### config.mk
export PLATFORM = asap7
export DESIGN_NAME = wieg_aandrijving_flat
export DESIGN_NICKNAME = d
export VERILOG_FILES = /design/src/rtl/wieg_aandrijving_if.sv /design/src/rtl/wieg_aandrijving.sv /design/src/flat_wrapper.sv
export SDC_FILE = /design/constraint.sdc
export NUM_CORES = 1
export LEC_CHECK = 0
export ABC_AREA = 1
export CAP_MARGIN = 20
export CORE_MARGIN = 1
export CORE_UTILIZATION = 50
export CORNER = WC
export CTS_BUF_LIST = BUFx2_ASAP7_75t_R BUFx4_ASAP7_75t_R BUFx8_ASAP7_75t_R
export DETAILED_ROUTE_END_ITERATION = 7
export DONT_BUFFER_PORTS = 1
export PLACE_DENSITY = 0.68
export SYNTH_ARGS = -nofsm -noshare
export SYNTH_HDL_FRONTEND = slang
export SYNTH_SLANG_ARGS = --single-unit
### constraint.sdc
# times in ps, capacitances in fF
create_clock -name clk -period 1010 [get_ports clk]
set_clock_uncertainty 20 [all_clocks]
set_input_delay 50.5 -clock clk [delete_from_list [all_inputs] [get_ports clk]]
set_output_delay 50.5 -clock clk [all_outputs]
set_load 3 [all_outputs]
### src/rtl/wieg_aandrijving_if.sv
// Command/status bundle between the rocking controller and the cradle drive.
// The controller (master) drives amplitude/frequency; the drive (slave) returns position, PWM and status.
interface wieg_aandrijving_if;
  logic [3:0] A;
  logic [3:0] F;
  logic [7:0] pos;
  logic       pwm;
  logic       richting;
  logic       nulDoorgang;

  modport master (
    output A,
    output F,
    input  pos,
    input  pwm,
    input  richting,
    input  nulDoorgang
  );

  modport slave (
    input  A,
    input  F,
    output pos,
    output pwm,
    output richting,
    output nulDoorgang
  );
endinterface

### src/rtl/wieg_aandrijving.sv
// Cradle rocking drive: triangle-wave position setpoint, direction, centre-crossing pulse and PWM.
// Optional macro SOFTSTART_EN: amplitude ramps by one step per latch point instead of jumping.
module wieg_aandrijving #(
  parameter int unsigned CLK_DIV = 1000
) (
  input  logic               clk,
  input  logic               reset,
  wieg_aandrijving_if.slave  bus
);

  localparam logic [15:0] DIV_LAST = 16'(CLK_DIV - 32'd1);

  logic [15:0] presc_r;
  logic [9:0]  phase_r;
  logic [3:0]  a_act_r;
  logic [3:0]  f_act_r;
  logic [7:0]  pwm_cnt_r;
  logic [7:0]  pos_r;
  logic        pwm_r;
  logic        rich_r;
  logic        nul_r;

  logic        tick_s;
  logic [9:0]  phase_nxt_s;
  logic        toggle_s;
  logic        idle_s;
  logic        latch_s;
  logic [3:0]  a_nxt_s;
  logic [3:0]  f_nxt_s;
  logic [6:0]  off_s;
  logic [7:0]  pos_nxt_s;
  logic        rich_nxt_s;
  logic        pwm_nxt_s;

  function automatic logic [6:0] offset_of(input logic [9:0] ph, input logic [3:0] amp);
    logic [7:0]  w;
    logic [11:0] prod;
    w    = ph[8] ? ~ph[7:0] : ph[7:0];
    prod = {4'b0000, w} * {8'b0000_0000, amp};
    return prod[11:5];
  endfunction

`ifdef SOFTSTART_EN
  function automatic logic [3:0] step_toward(input logic [3:0] cur, input logic [3:0] tgt);
    logic [3:0] res;
    if (tgt > cur) begin
      res = cur + 4'd1;
    end else if (tgt < cur) begin
      res = cur - 4'd1;
    end else begin
      res = cur;
    end
    return res;
  endfunction
`endif

  // Tick, phase step, latch decision and next-value computation for all registers.
  always_comb begin
    tick_s      = (presc_r == DIV_LAST);
    phase_nxt_s = phase_r + {6'b00_0000, f_act_r};
    // A wrap 1023 -> 0 also flips bit 9, so it is a crossing like 511 -> 512.
    toggle_s    = tick_s & (phase_nxt_s[9] ^ phase_r[9]);
    idle_s      = (a_act_r == 4'd0) | (f_act_r == 4'd0);
    latch_s     = tick_s & (toggle_s | idle_s);

    a_nxt_s = a_act_r;
    f_nxt_s = f_act_r;
    if (latch_s) begin
      f_nxt_s = bus.F;
`ifdef SOFTSTART_EN
      a_nxt_s = step_toward(a_act_r, bus.A);
`else
      a_nxt_s = bus.A;
`endif
    end else begin
      a_nxt_s = a_act_r;
      f_nxt_s = f_act_r;
    end

    off_s = offset_of(phase_r, a_act_r);
    if (phase_r[9]) begin
      pos_nxt_s = 8'd128 - {1'b0, off_s};
    end else begin
      pos_nxt_s = 8'd128 + {1'b0, off_s};
    end

    if (idle_s) begin
      rich_nxt_s = 1'b0;
    end else begin
      rich_nxt_s = (phase_r[9] == phase_r[8]);
    end

    pwm_nxt_s = (pwm_cnt_r < pos_r);
  end

  // Prescaler, phase accumulator and active command registers.
  always_ff @(posedge clk or negedge reset) begin
    if (!reset) begin
      presc_r <= 16'd0;
      phase_r <= 10'd0;
      a_act_r <= 4'd0;
      f_act_r <= 4'd0;
    end else begin
      if (tick_s) begin
        presc_r <= 16'd0;
        phase_r <= phase_nxt_s;
      end else begin
        presc_r <= presc_r + 16'd1;
        phase_r <= phase_r;
      end
      a_act_r <= a_nxt_s;
      f_act_r <= f_nxt_s;
    end
  end

  // Registered outputs; pos follows phase one clock later, pwm follows pos.
  always_ff @(posedge clk or negedge reset) begin
    if (!reset) begin
      pwm_cnt_r <= 8'd0;
      pos_r     <= 8'd128;
      pwm_r     <= 1'b0;
      rich_r    <= 1'b0;
      nul_r     <= 1'b0;
    end else begin
      pwm_cnt_r <= pwm_cnt_r + 8'd1;
      pos_r     <= pos_nxt_s;
      pwm_r     <= pwm_nxt_s;
      rich_r    <= rich_nxt_s;
      nul_r     <= toggle_s;
    end
  end

  assign bus.pos         = pos_r;
  assign bus.pwm         = pwm_r;
  assign bus.richting    = rich_r;
  assign bus.nulDoorgang = nul_r;

endmodule

### src/flat_wrapper.sv
// flat-port wrapper written by rule: the top's interface ports become plain ports
module wieg_aandrijving_flat 
#(
  parameter int unsigned CLK_DIV = 1000
)
  (clk, reset, bus_A, bus_F, bus_pos, bus_pwm, bus_richting, bus_nulDoorgang);
  wieg_aandrijving_if bus_i ();
  input  logic clk;
  input  logic reset;
  input wire logic [$bits(bus_i.A)-1:0] bus_A;
  input wire logic [$bits(bus_i.F)-1:0] bus_F;
  output wire logic [$bits(bus_i.pos)-1:0] bus_pos;
  output wire logic [$bits(bus_i.pwm)-1:0] bus_pwm;
  output wire logic [$bits(bus_i.richting)-1:0] bus_richting;
  output wire logic [$bits(bus_i.nulDoorgang)-1:0] bus_nulDoorgang;
  assign bus_i.A = bus_A;
  assign bus_i.F = bus_F;
  assign bus_pos = bus_i.pos;
  assign bus_pwm = bus_i.pwm;
  assign bus_richting = bus_i.richting;
  assign bus_nulDoorgang = bus_i.nulDoorgang;
  wieg_aandrijving #(.CLK_DIV(CLK_DIV)) u_core (.clk(clk), .reset(reset), .bus(bus_i));
endmodule
==> results.md, run 1 <==
* Status: complete, no violations
* Critical Path Sink Type: flop
* IO Count at 21
* CTS max path bufs at 2
* Synth top area cells: DFFASRHQNx1, XOR2x2, NAND2x1
* Fin nets at 532
* Slew of the pin with the lowest slew margin at 152 ps
* Final hold viol count at 0
* Slew HR at 0.526
* IO Port Bufs at 0
* Residual DRC at 0
* Fin worst setup slack at 81.6 ps
* Peak supply drop at 578 uV
* #FFs+latches synth at 53
* Power share of the combinational group at 0.062
* Critical Setup Path Class: flop to flop
* Initial DRC Count at 79
* Clock root buffer: BUFx4
* Share of cells above drive strength 1 at 0.254
* Setup repair bufs after CTS at 0
* Synth warnings at 1
* P_sw at 19.2 uW
* Tot Pwr at 58.2 uW
* Clock Pin Slew Worst Setup and Hold Paths at 50 ps
* CP required at 1049 ps
* Final setup fails at 0
* Synth cell types at 36
* N_diodes at 0
* Tcrit/Tclk final at 0.919
* Vias at 3593
* Routability cong. at 0.541
* DRT antenna net count at 0
* TritonCTS Buffers at 5
* Pins Over Slew Limit at 0
* Gr usage total at 0.0728
* Number of vias per cell at 6.08
* Dpl hpwl at 768 um
* Max Cap Viol at 0
* Power share of the sequential group at 0.496
* Synth area leader: DFFASRHQNx1
* Die Height at 12.9 um
* Syn_area_per_cell at 0.134 sq um
* P&R area growth vs syn at 9.85%
* Largest net degree at the start of global routing at 54
* Net Sw Frac at 0.330
* DIE WIDTH at 12.9 um
* Routed WL at 916 um
* HP Class: input pin to flop
* Sum Neg Setup Slack at 0 ps
* First-pass GRT wire length at 1620 um
* RSZ-0062 raised after global routing: false
* Row count at 40
* Full die area at 167 sq um
* Crit path time final at 928 ps
* Crit path launch type: flop
* Crit path arrival time at 967 ps
* H-Tree Depth at 2
* Max FO, Critical Path at 15
* CTS sink count at 53
* Pwr/cell area at 891 nW/um^2
* Synthesized cell area at 59.5 sq um
* Fmax at 1080 MHz
* Internal power at 38.2 uW
* Filler cells at 656
* CTS tree: built
* Place WS at 84.4 ps
* Initial Util at 0.508
* Cells after Synth at 443
* Latest clock arrival within the worst-skew pair at 87 ps
* Core area at 117 sq um
* Clk pwr share at 0.442
* Vias in the first global route at 3497
* TritonRoute pass-1 iters at 4
* Routed WL per cell at 1.55 um
* Core Util, Final at 0.558
* Worst hold slack at 10.9 ps
* Area fraction of the dominant cell type after synthesis at 0.338
* Leak at 0.753 uW
* GR Overflow Total at 0
* Register area share after synthesis at 0.338
placed cells by master, fill, tap and decap left out, drive strengths merged:
master      n
OR4         2
TIEHI      53
AO221       1
NOR2       33
NAND3       6
NAND2      53
AND5        3
OR2         2
MAJ         2
AOI21      27
OAI21      20
AO21       17
OA21       16
FA         12
BUF        19
AND2       25
AND3       13
NOR3        3
XNOR2       8
XOR2       36
OA211       8
INV        85
AO22        1
AOI221      1
AND4       10
OA22        1
DFFASRHQN  53
OAI22       1
path summary, 6_finish.rpt:
| kind | slack (ps) | startpoint | end | cells past startpoint |
|---|---|---|---|---|
| setup / recovery | 82 | u_core.phase_r[8] | u_core.bus.pos[4] | 21 |
| hold / removal | 11 | bus_F[0] | u_core.f_act_r[0] | 5 |
| setup reg to reg | 82 | u_core.phase_r[8] | u_core.bus.pos[4] | 21 |
| hold reg to reg | 62 | u_core.presc_r[0] | u_core.presc_r[0] | 0 |
| max in group asynchronous | 885 | reset | u_core.bus.pos[7] | 4 |
| min in group asynchronous | 18 | reset | u_core.bus.pwm | 4 |
cells in the mapped netlist:
library cell  number
OR2x2              2
AO22x1             1
MAJx2              2
OA211x2            8
BUFx12f            2
NOR3x1             3
AND3x1            13
INVx5              1
OAI21x1           20
AND5x1             3
NAND3x1            6
XNOR2x2            7
XOR2x2            30
XNOR2x1            1
TIEHIx1            1
AO221x1            1
AND4x1            10
AOI221x1           1
OAI22x1            1
AOI21x1           27
AO21x1            17
DFFASRHQNx1       53
NAND2x2            8
OA22x2             1
AND2x2            25
INVx3              1
NOR2x1            31
INVx2              5
NAND2x1           45
OA21x2            16
FAx1              12
XOR2x1             6
OR4x1              2
NOR2x2             2
BUFx2              4
INVx1             75
worst max-delay path, cell delays in order (launching register included):
cell and delay [ps]:
DFFASRHQNx1 95, BUFx3 64, INVx5 31, NAND2x2 19, NAND2x1 30, AND2x2 41
FAx1 67, INVx1 32, FAx1 93, AND2x2 54, NOR2x1 20, OAI21x1 23
AO21x1 44, INVx1 21, OAI21x1 19, AOI21x1 26, NOR2x2 27, AOI21x1 31
NAND2x1 31, OR2x2 46, NAND2x1 22, XNOR2x1 38
registers in the layout (all words and copies together) (netlist names):
| register | count |
|---|---|
| u_core.a_act_r | 4 |
| u_core.bus.nulDoorgang | 1 |
| u_core.bus.pos | 8 |
| u_core.bus.pwm | 1 |
| u_core.bus.richting | 1 |
| u_core.f_act_r | 4 |
| u_core.phase_r | 10 |
| u_core.presc_r | 16 |
| u_core.pwm_cnt_r | 8 |
cell families (layout without fill, tap and decap cells):
logic type      after synthesis  count (layout)  share of synthesized area
simple gates                150             150                      0.246
compound gates               93              93                      0.173
buf+inv                      88             104                     0.0767
flops                        53              53                      0.338
xor+xnor                     44              44                      0.120
fa+ha+maj                    14              14                     0.0456
other cells                   1              53                   0.000735
final cells by class:
| cell class | count | area (sq um) | area share |
|---|---|---|---|
| Clock buffer | 5 | 0.510 | 0.00781 |
| Clock inverter | 3 | 0.321 | 0.00491 |
| Inverter | 82 | 3.75 | 0.0573 |
| Multi-Input combinational cell | 301 | 34.8 | 0.532 |
| Sequential cell | 53 | 20.1 | 0.307 |
| Tap cell | 80 | 2.33 | 0.0357 |
| Tie cell | 53 | 2.32 | 0.0355 |
| Timing Repair Buffer | 14 | 1.24 | 0.0190 |
layer usage:
| layer | global-route usage | wire [um] |
|---|---|---|
| M7 | 0 | 0 |
| M6 | 0 | 0 |
| M5 | 0.00969 | 10 |
| M4 | 0.0185 | 55 |
| M3 | 0.161 | 506 |
| M2 | 0.163 | 343 |
stage by stage:
step / cell area [sq um] / std cells
6_report: 65.4 / 591
3_3_place_gp: 63.4 / 570
5_1_grt: 65.4 / 591
4_1_cts: 65.3 / 590
2_1_floorplan: 61.8 / 495
3_5_place_dp: 63.4 / 570
timing repair:
action	4_1_cts	5_1_grt
endpoints found under the hold margin	61	8
hold buffers	12	1
setup endpoints to repair	0	0
power groups by stage:
stage | clock [uW] | sequential [uW] | combinational (uW)
floorplan | 0 | 29.9 | 1.83
global placement | 0 | 29.9 | 1.83
detailed placement | 0 | 29.9 | 1.83
CTS | 26.3 | 28.9 | 3.55
global route | 27.5 | 28.9 | 3.91
finish | 25.7 | 28.9 | 3.63
(Power assumes the default switching activity.)
==> run 2, diff against run 1 <==
==> constraint.sdc (replaced) <==
# times in ps, capacitances in fF
create_clock -name clk -period 975 [get_ports clk]
set_clock_uncertainty 20 [all_clocks]
set_input_delay 48.75 -clock clk [delete_from_list [all_inputs] [get_ports clk]]
set_output_delay 48.75 -clock clk [all_outputs]
set_load 3 [all_outputs]
==> run 2 against run 1 <==
Count of clock-buffer cells in the layout rose by 1. Register-to-register slack worse by 28 ps. Via count rose by 3.8%. Largest cell class unchanged. Global-route usage is 0.060 points higher. Highest routed layer unchanged.
==> results.md, run 2 (same netlist as run 1, synthesis figures left out) <==
* Pins Over Slew Limit at 0 (unchanged)
* RR Endpoint: u_core.bus.pos[4] (unchanged)
* RSZ-0062 raised after global routing: false (unchanged)
* DIE WIDTH at 12.9 um (unchanged)
* R2R depth at 21 (unchanged)
* CTS max path bufs at 2 (unchanged)
* TritonRoute pass-1 iters at 4 (unchanged)
* Hold path cells at 5 (unchanged)
* DRT antenna net count at 0 (unchanged)
* TritonCTS Buffers at 5 (unchanged)
* Most used cell, CP: NAND2x1 (unchanged)
* Dpl hpwl at 759 um (was 768 um)
* Peak supply drop at 684 uV (was 578 uV)
* Area after DPL at 63.5 sq um (was 63.4 sq um)
* Clock Pin Slew Worst Setup and Hold Paths at 46 ps (was 50 ps)
* Die Height at 12.9 um (unchanged)
* N_diodes at 0 (unchanged)
* Pwr/cell area at 904 nW/um^2 (was 891 nW/um^2)
* Final hold viol count at 0 (unchanged)
* Largest regs: u_core.presc_r (16), u_core.phase_r (10) (unchanged)
* Post-Place Cells at 571 (was 570)
* Residual DRC at 0 (unchanged)
* Vias at 3728 (was 3593)
* Crit-path cells: BUFx3 > INVx5 > NAND2x2 > NAND2x1 > AND2x2 > FAx1 > INVx1 > FAx1 > AND2x2 > NOR2x1 > OAI21x1 > AO21x1 > INVx1 > OAI21x1 > AOI21x1 > NOR2x2 > AOI21x1 > NAND2x1 > OR2x2 > NAND2x1 > XNOR2x1 (unchanged)
* Final cell count without fillers at 592 (was 591)
* Slew HR at 0.536 (was 0.526)
* Hold path start: bus_F[0] (unchanged)
* Routability cong. at 0.540 (was 0.541)
* Fmax at 1080 MHz (about the same)
* WHS Endpoint: u_core.f_act_r[0] (unchanged)
* Routed WL per cell at 1.56 um (was 1.55 um)
* Reg2Reg Launch Point: u_core.phase_r[8] (unchanged)
* Final instance area at 65.4 sq um (unchanged)
* Commonest non-fill, non-tap cell in the layout: INVx1 (unchanged)
* Full die area at 167 sq um (unchanged)
* Latest clock arrival within the worst-skew pair at 87 ps (about the same)
* Commonest non-fill, non-tap cells in the layout: INVx1, DFFASRHQNx1, TIEHIx1 (unchanged)
* Slowest cell on crit path: DFFASRHQNx1 (unchanged)
* Crit path launch type: flop (unchanged)
* CTS tree: built (unchanged)
* Largest net degree at the start of global routing at 54 (unchanged)
* Core Util, Final at 0.558 (unchanged)
* First-pass GRT wire length at 1610 um (was 1620 um)
* Slew of the pin with the lowest slew margin at 148 ps (was 152 ps)
* Max Cap Viol at 0 (unchanged)
* Share of cells above drive strength 1 at 0.256 (was 0.254)
* Largest reg by FF count: u_core.presc_r (unchanged)
* Status: complete, no violations (unchanged)
* Initial Util at 0.508 (unchanged)
* IO Port Bufs at 0 (unchanged)
* Number of vias per cell at 6.30 (was 6.08)
* Critical path's largest stage delay at 94 ps (was 95 ps)
* HP Class: input pin to flop (unchanged)
* Final setup fails at 0 (unchanged)
* Tcrit/Tclk final at 0.945 (was 0.919)
* Routed WL at 923 um (was 916 um)
* Leak at 0.752 uW (was 0.753 uW)
* H-Tree Depth at 2 (unchanged)
* Clock root buffer: BUFx4 (unchanged)
* Fin nets at 533 (was 532)
* Setup repair bufs after CTS at 0 (unchanged)
* CP required at 1014 ps (was 1049 ps)
* R2r setup slk at 53 ps (was 82 ps)
* Sum Neg Setup Slack at 0 ps (unchanged)
* Max reg flops at 16 (unchanged)
* Post-cts hold buffer count at 13 (was 12)
* Critical Setup Path Class: flop to flop (unchanged)
* Core area at 117 sq um (unchanged)
* Initial DRC Count at 29 (was 79)
* GR Overflow Total at 0 (unchanged)
* IO Count at 21 (unchanged)
* Max FO, Critical Path at 15 (unchanged)
* P&R area growth vs syn at 9.85% (unchanged)
* Vias in the first global route at 3652 (was 3497)
* Crit path arrival time at 960 ps (was 967 ps)
* Row count at 40 (unchanged)
* Critical Path Sink Type: flop (unchanged)
* CTS sink count at 53 (unchanged)
* Gr usage total at 0.0734 (was 0.0728)
* Crit path time final at 922 ps (was 928 ps)
==> run 2: area by class of cell <==
cell class / count / area [sq um]
tap: 80 / 2.33
timing repair buffer: 15 / 1.31
fill: 647 / 51.9
tie: 53 / 2.32
clock buffer: 6 / 0.583
multi-input combinational: 301 / 34.8
clock inverter: 2 / 0.175
sequential: 53 / 20.1
inverter: 82 / 3.75
==> run 2: layer usage <==
layer | up-vias | wire length, um | global-route usage
M7 | - | 0 | 0
M6 | 0 | 0 | 0
M5 | 0 | 15 | 0.0169
M4 | 16 | 61 | 0.0190
M3 | 131 | 508 | 0.163
M2 | 2130 | 337 | 0.157
M1 | 1451 | - | -
==> run 2: worst max-delay path, delay by kind of cell (launching register included) <==
family	cells	cell delay (ps)
flip-flops	1	94
XOR/XNOR	1	38
buffers and inverters	4	145
adder cells (fa/ha/maj)	2	154
AO/OA/AOI/OAI	5	144
AND/OR/NAND/NOR	9	294
==> run 2: stage by stage <==
stage               total power (uW)  setup WS (ps)  hold slack, ps
floorplan                       32.8           99.9           -14.1
global route                    61.5           10.0            10.1
finish                          59.1           53.2            10.8
CTS                             59.6           51.8            8.24
global placement                32.8           60.6           -5.27
detailed placement              32.8           54.4           -5.86
==> run 2: report_power, final <==
part           switching, uW  internal [uW]  total [uW]
clock                   16.5           8.95        25.5
combinational           2.30          0.801        3.73
sequential            0.0471           29.8        29.9
==> run 2: worst max-delay path by stage <==
stage | startpoint | end | slack (ps)
floorplan | u_core.phase_r[8] | u_core.bus.pos[4] | 100
global placement | u_core.phase_r[8] | u_core.bus.pos[4] | 61
detailed placement | u_core.phase_r[8] | u_core.bus.pos[4] | 54
CTS | u_core.phase_r[8] | u_core.bus.pos[4] | 52
global route | u_core.phase_r[8] | u_core.bus.pos[4] | 10
finish | u_core.phase_r[8] | u_core.bus.pos[4] | 53
==> run 3, diff against run 2 <==
--- a/config.mk
+++ b/config.mk
@@ -8,12 +8,12 @@
 export ABC_AREA = 1
 export CAP_MARGIN = 20
 export CORE_MARGIN = 1
-export CORE_UTILIZATION = 50
+export CORE_UTILIZATION = 35
 export CORNER = WC
 export CTS_BUF_LIST = BUFx2_ASAP7_75t_R BUFx4_ASAP7_75t_R BUFx8_ASAP7_75t_R
 export DETAILED_ROUTE_END_ITERATION = 7
 export DONT_BUFFER_PORTS = 1
-export PLACE_DENSITY = 0.68
+export SLEW_MARGIN = 20
 export SYNTH_ARGS = -nofsm -noshare
 export SYNTH_HDL_FRONTEND = slang
 export SYNTH_SLANG_ARGS = --single-unit
==> constraint.sdc (replaced) <==
# times in ps, capacitances in fF
create_clock -name clk -period 845 [get_ports clk]
set_clock_uncertainty 20 [all_clocks]
set_input_delay 42.25 -clock clk [delete_from_list [all_inputs] [get_ports clk]]
set_output_delay 42.25 -clock clk [all_outputs]
set_load 3 [all_outputs]
==> run 3 against run 2 <==
Core utilization down 13 points. Maximum frequency up 9.2%. Count of clock-buffer cells in the layout unchanged. First-iteration DRC count rose by 17%. Critical path type unchanged. Critical endpoint is now u_core.bus.pos[5].
==> results.md, run 3 (same netlist as run 1, synthesis figures left out) <==
* Final cell count without fillers at 653 (was 592)
* Max Cap Viol at 0 (unchanged)
* Latest clock arrival within the worst-skew pair at 89 ps (was 87 ps)
* Row count at 47 (was 40)
* Core Util, Final at 0.426 (was 0.558)
* Filler cells at 839 (was 647)
* Dpl hpwl at 787 um (was 759 um)
* Largest regs: u_core.presc_r (16), u_core.phase_r (10) (unchanged)
* Crit path arrival time at 889 ps (was 960 ps)
* DIE WIDTH at 15.0 um (was 12.9 um)
* Max FO, Critical Path at 7 (was 15)
* Gr usage total at 0.0556 (was 0.0734)
* Tcrit/Tclk final at 0.999 (was 0.945)
* Number of vias per cell at 5.92 (was 6.30)
* GRT M2 Usage at 0.116 (was 0.157)
* Initial DRC Count at 34 (was 29)
* M3 usage at 0.123 (was 0.163)
* Routability cong. at 0.523 (was 0.540)
* Fmax at 1180 MHz (was 1080 MHz)
* Most Used Layer, Global Route: M3 (unchanged)
* Status: complete, no violations (unchanged)
* Clock root buffer: BUFx4 (unchanged)
* Share of cells above drive strength 1 at 0.327 (was 0.256)
* GR Overflow Total at 0 (unchanged)
* Final instance area at 70.0 sq um (was 65.4 sq um)
* Critical Setup Path Class: flop to flop (unchanged)
* Die Height at 15.0 um (was 12.9 um)
* Pins Over Slew Limit at 0 (unchanged)
* First-pass GRT wire length at 1670 um (was 1610 um)
* CTS sink count at 53 (unchanged)
* CTS tree: built (unchanged)
* Largest net degree at the start of global routing at 54 (unchanged)
* Leak at 0.869 uW (was 0.752 uW)
* HP Class: input pin to flop (unchanged)
* Peak supply drop at 563 uV (was 684 uV)
* CTS max path bufs at 2 (unchanged)
* Commonest non-fill, non-tap cells in the layout: INVx1, BUFx2, DFFASRHQNx1, TIEHIx1, NAND2x1 (was INVx1, DFFASRHQNx1, TIEHIx1)
* H-Tree Depth at 2 (unchanged)
* Core area at 164 sq um (was 117 sq um)
* P&R area growth vs syn at 17.7% (was 9.85%)
* Slew HR at 0.598 (was 0.536)
* Pwr/cell area at 1030 nW/um^2 (was 904 nW/um^2)
* Crit path time final at 844 ps (was 922 ps)
* Vias in the first global route at 3767 (was 3652)
* Routed WL per cell at 1.48 um (was 1.56 um)
* Slew of the pin with the lowest slew margin at 129 ps (was 148 ps)
* Commonest non-fill, non-tap cell in the layout: INVx1 (unchanged)
* Sum Neg Setup Slack at 0 ps (unchanged)
* Post-Place Cells at 611 (was 571)
* CP required at 890 ps (was 1014 ps)
* Largest reg by FF count: u_core.presc_r (unchanged)
* Final setup fails at 0 (unchanged)
* Initial Util at 0.362 (was 0.508)
* Routed WL at 964 um (was 923 um)
* TritonRoute pass-1 iters at 3 (was 4)
* Clock Pin Slew Worst Setup and Hold Paths at 48 ps (was 46 ps)
* Area after DPL at 65.9 sq um (was 63.5 sq um)
* IO Count at 21 (unchanged)
* TritonCTS Buffers at 5 (unchanged)
* Critical Path Sink Type: flop (unchanged)
* Max reg flops at 16 (unchanged)
* Tot Pwr at 71.8 uW (was 59.1 uW)
* Final hold viol count at 0 (unchanged)
* Residual DRC at 0 (unchanged)
* Crit path launch type: flop (unchanged)
* Full die area at 226 sq um (was 167 sq um)
* Fin nets at 580 (was 533)
* IO Port Bufs at 0 (unchanged)
* M4 Track Usage GR at 0.0179 (was 0.0190)
* RSZ-0062 raised after global routing: true (was false)
* DRT antenna net count at 0 (unchanged)
* Vias at 3868 (was 3728)
* N_diodes at 0 (unchanged)
==> run 3: cell types whose count changed in the layout (fill, tap and decap cells not counted), sizes merged <==
cell,before,now
BUF,21,68
==> run 3: worst max-delay path, stage by stage (launching register included) <==
cell	delay, ps
DFFASRHQNx1	100
BUFx6f	44
BUFx12f	31
XOR2x2	49
NAND2x1	27
FAx1	102
FAx1	109
XOR2x2	74
INVx1	22
OA21x2	44
INVx1	26
OAI21x1	19
NAND2x1	23
NAND2x1	26
OR2x2	44
OAI21x1	25
XOR2x1	35
==> run 3: path summary, 6_finish.rpt <==
check                                  start             endpoint  cells past startpoint  slack [ps]
max reg2reg                u_core.phase_r[8]    u_core.bus.pos[5]                     16           1
min reg2reg                u_core.presc_r[0]    u_core.presc_r[0]                      0          63
max                        u_core.phase_r[8]    u_core.bus.pos[5]                     16           1
min                                 bus_F[3]    u_core.f_act_r[3]                      3           4
max in group asynchronous              reset    u_core.bus.pos[7]                      4         721
min in group asynchronous              reset  u_core.pwm_cnt_r[0]                      4           8
==> run 3: report_power, final <==
group          internal [uW]  total (uW)  leakage (uW)  switching [uW]
clock                   12.9        33.0        0.0154            20.0
combinational          0.924        4.35         0.747            2.68
sequential              34.3        34.5         0.106          0.0616
total                   48.2        71.8         0.869            22.8
==> run 3: metal layers <==
| layer | vias to the layer above | routed length, um |
|---|---|---|
| M7 | - | 0 |
| M6 | 0 | 0 |
| M5 | 0 | 12 |
| M4 | 9 | 63 |
| M3 | 118 | 526 |
| M2 | 2190 | 361 |
| M1 | 1551 | - |
==> run 3: stage by stage <==
step / hold WS [ps] / worst slack [ps]
finish: 3.79 / 0.950
global route: 0.410 / -40.1
CTS: 2.68 / -10.1
detailed placement: -5.13 / -17.3
global placement: -6.17 / -7.73
floorplan: -20.6 / -6.90
==> run 3: repair_timing <==
action	in CTS	in global routing
hold endpoints to repair	61	0
pin swaps	20	20
endpoints found under the setup margin	3	5
setup buffers	14	6
hold buffers	14	0
==> run 3: layout make-up <==
type                       count  area, sq um  area share
tap                           94         2.74      0.0391
sequential                    53         20.1       0.287
multi-input combinational    301         35.2       0.502
clock buffer                   6        0.685     0.00979
clock inverter                 2        0.219     0.00312
timing repair buffer          62         5.04      0.0720
inverter                      82         3.78      0.0539
tie                           53         2.32      0.0331
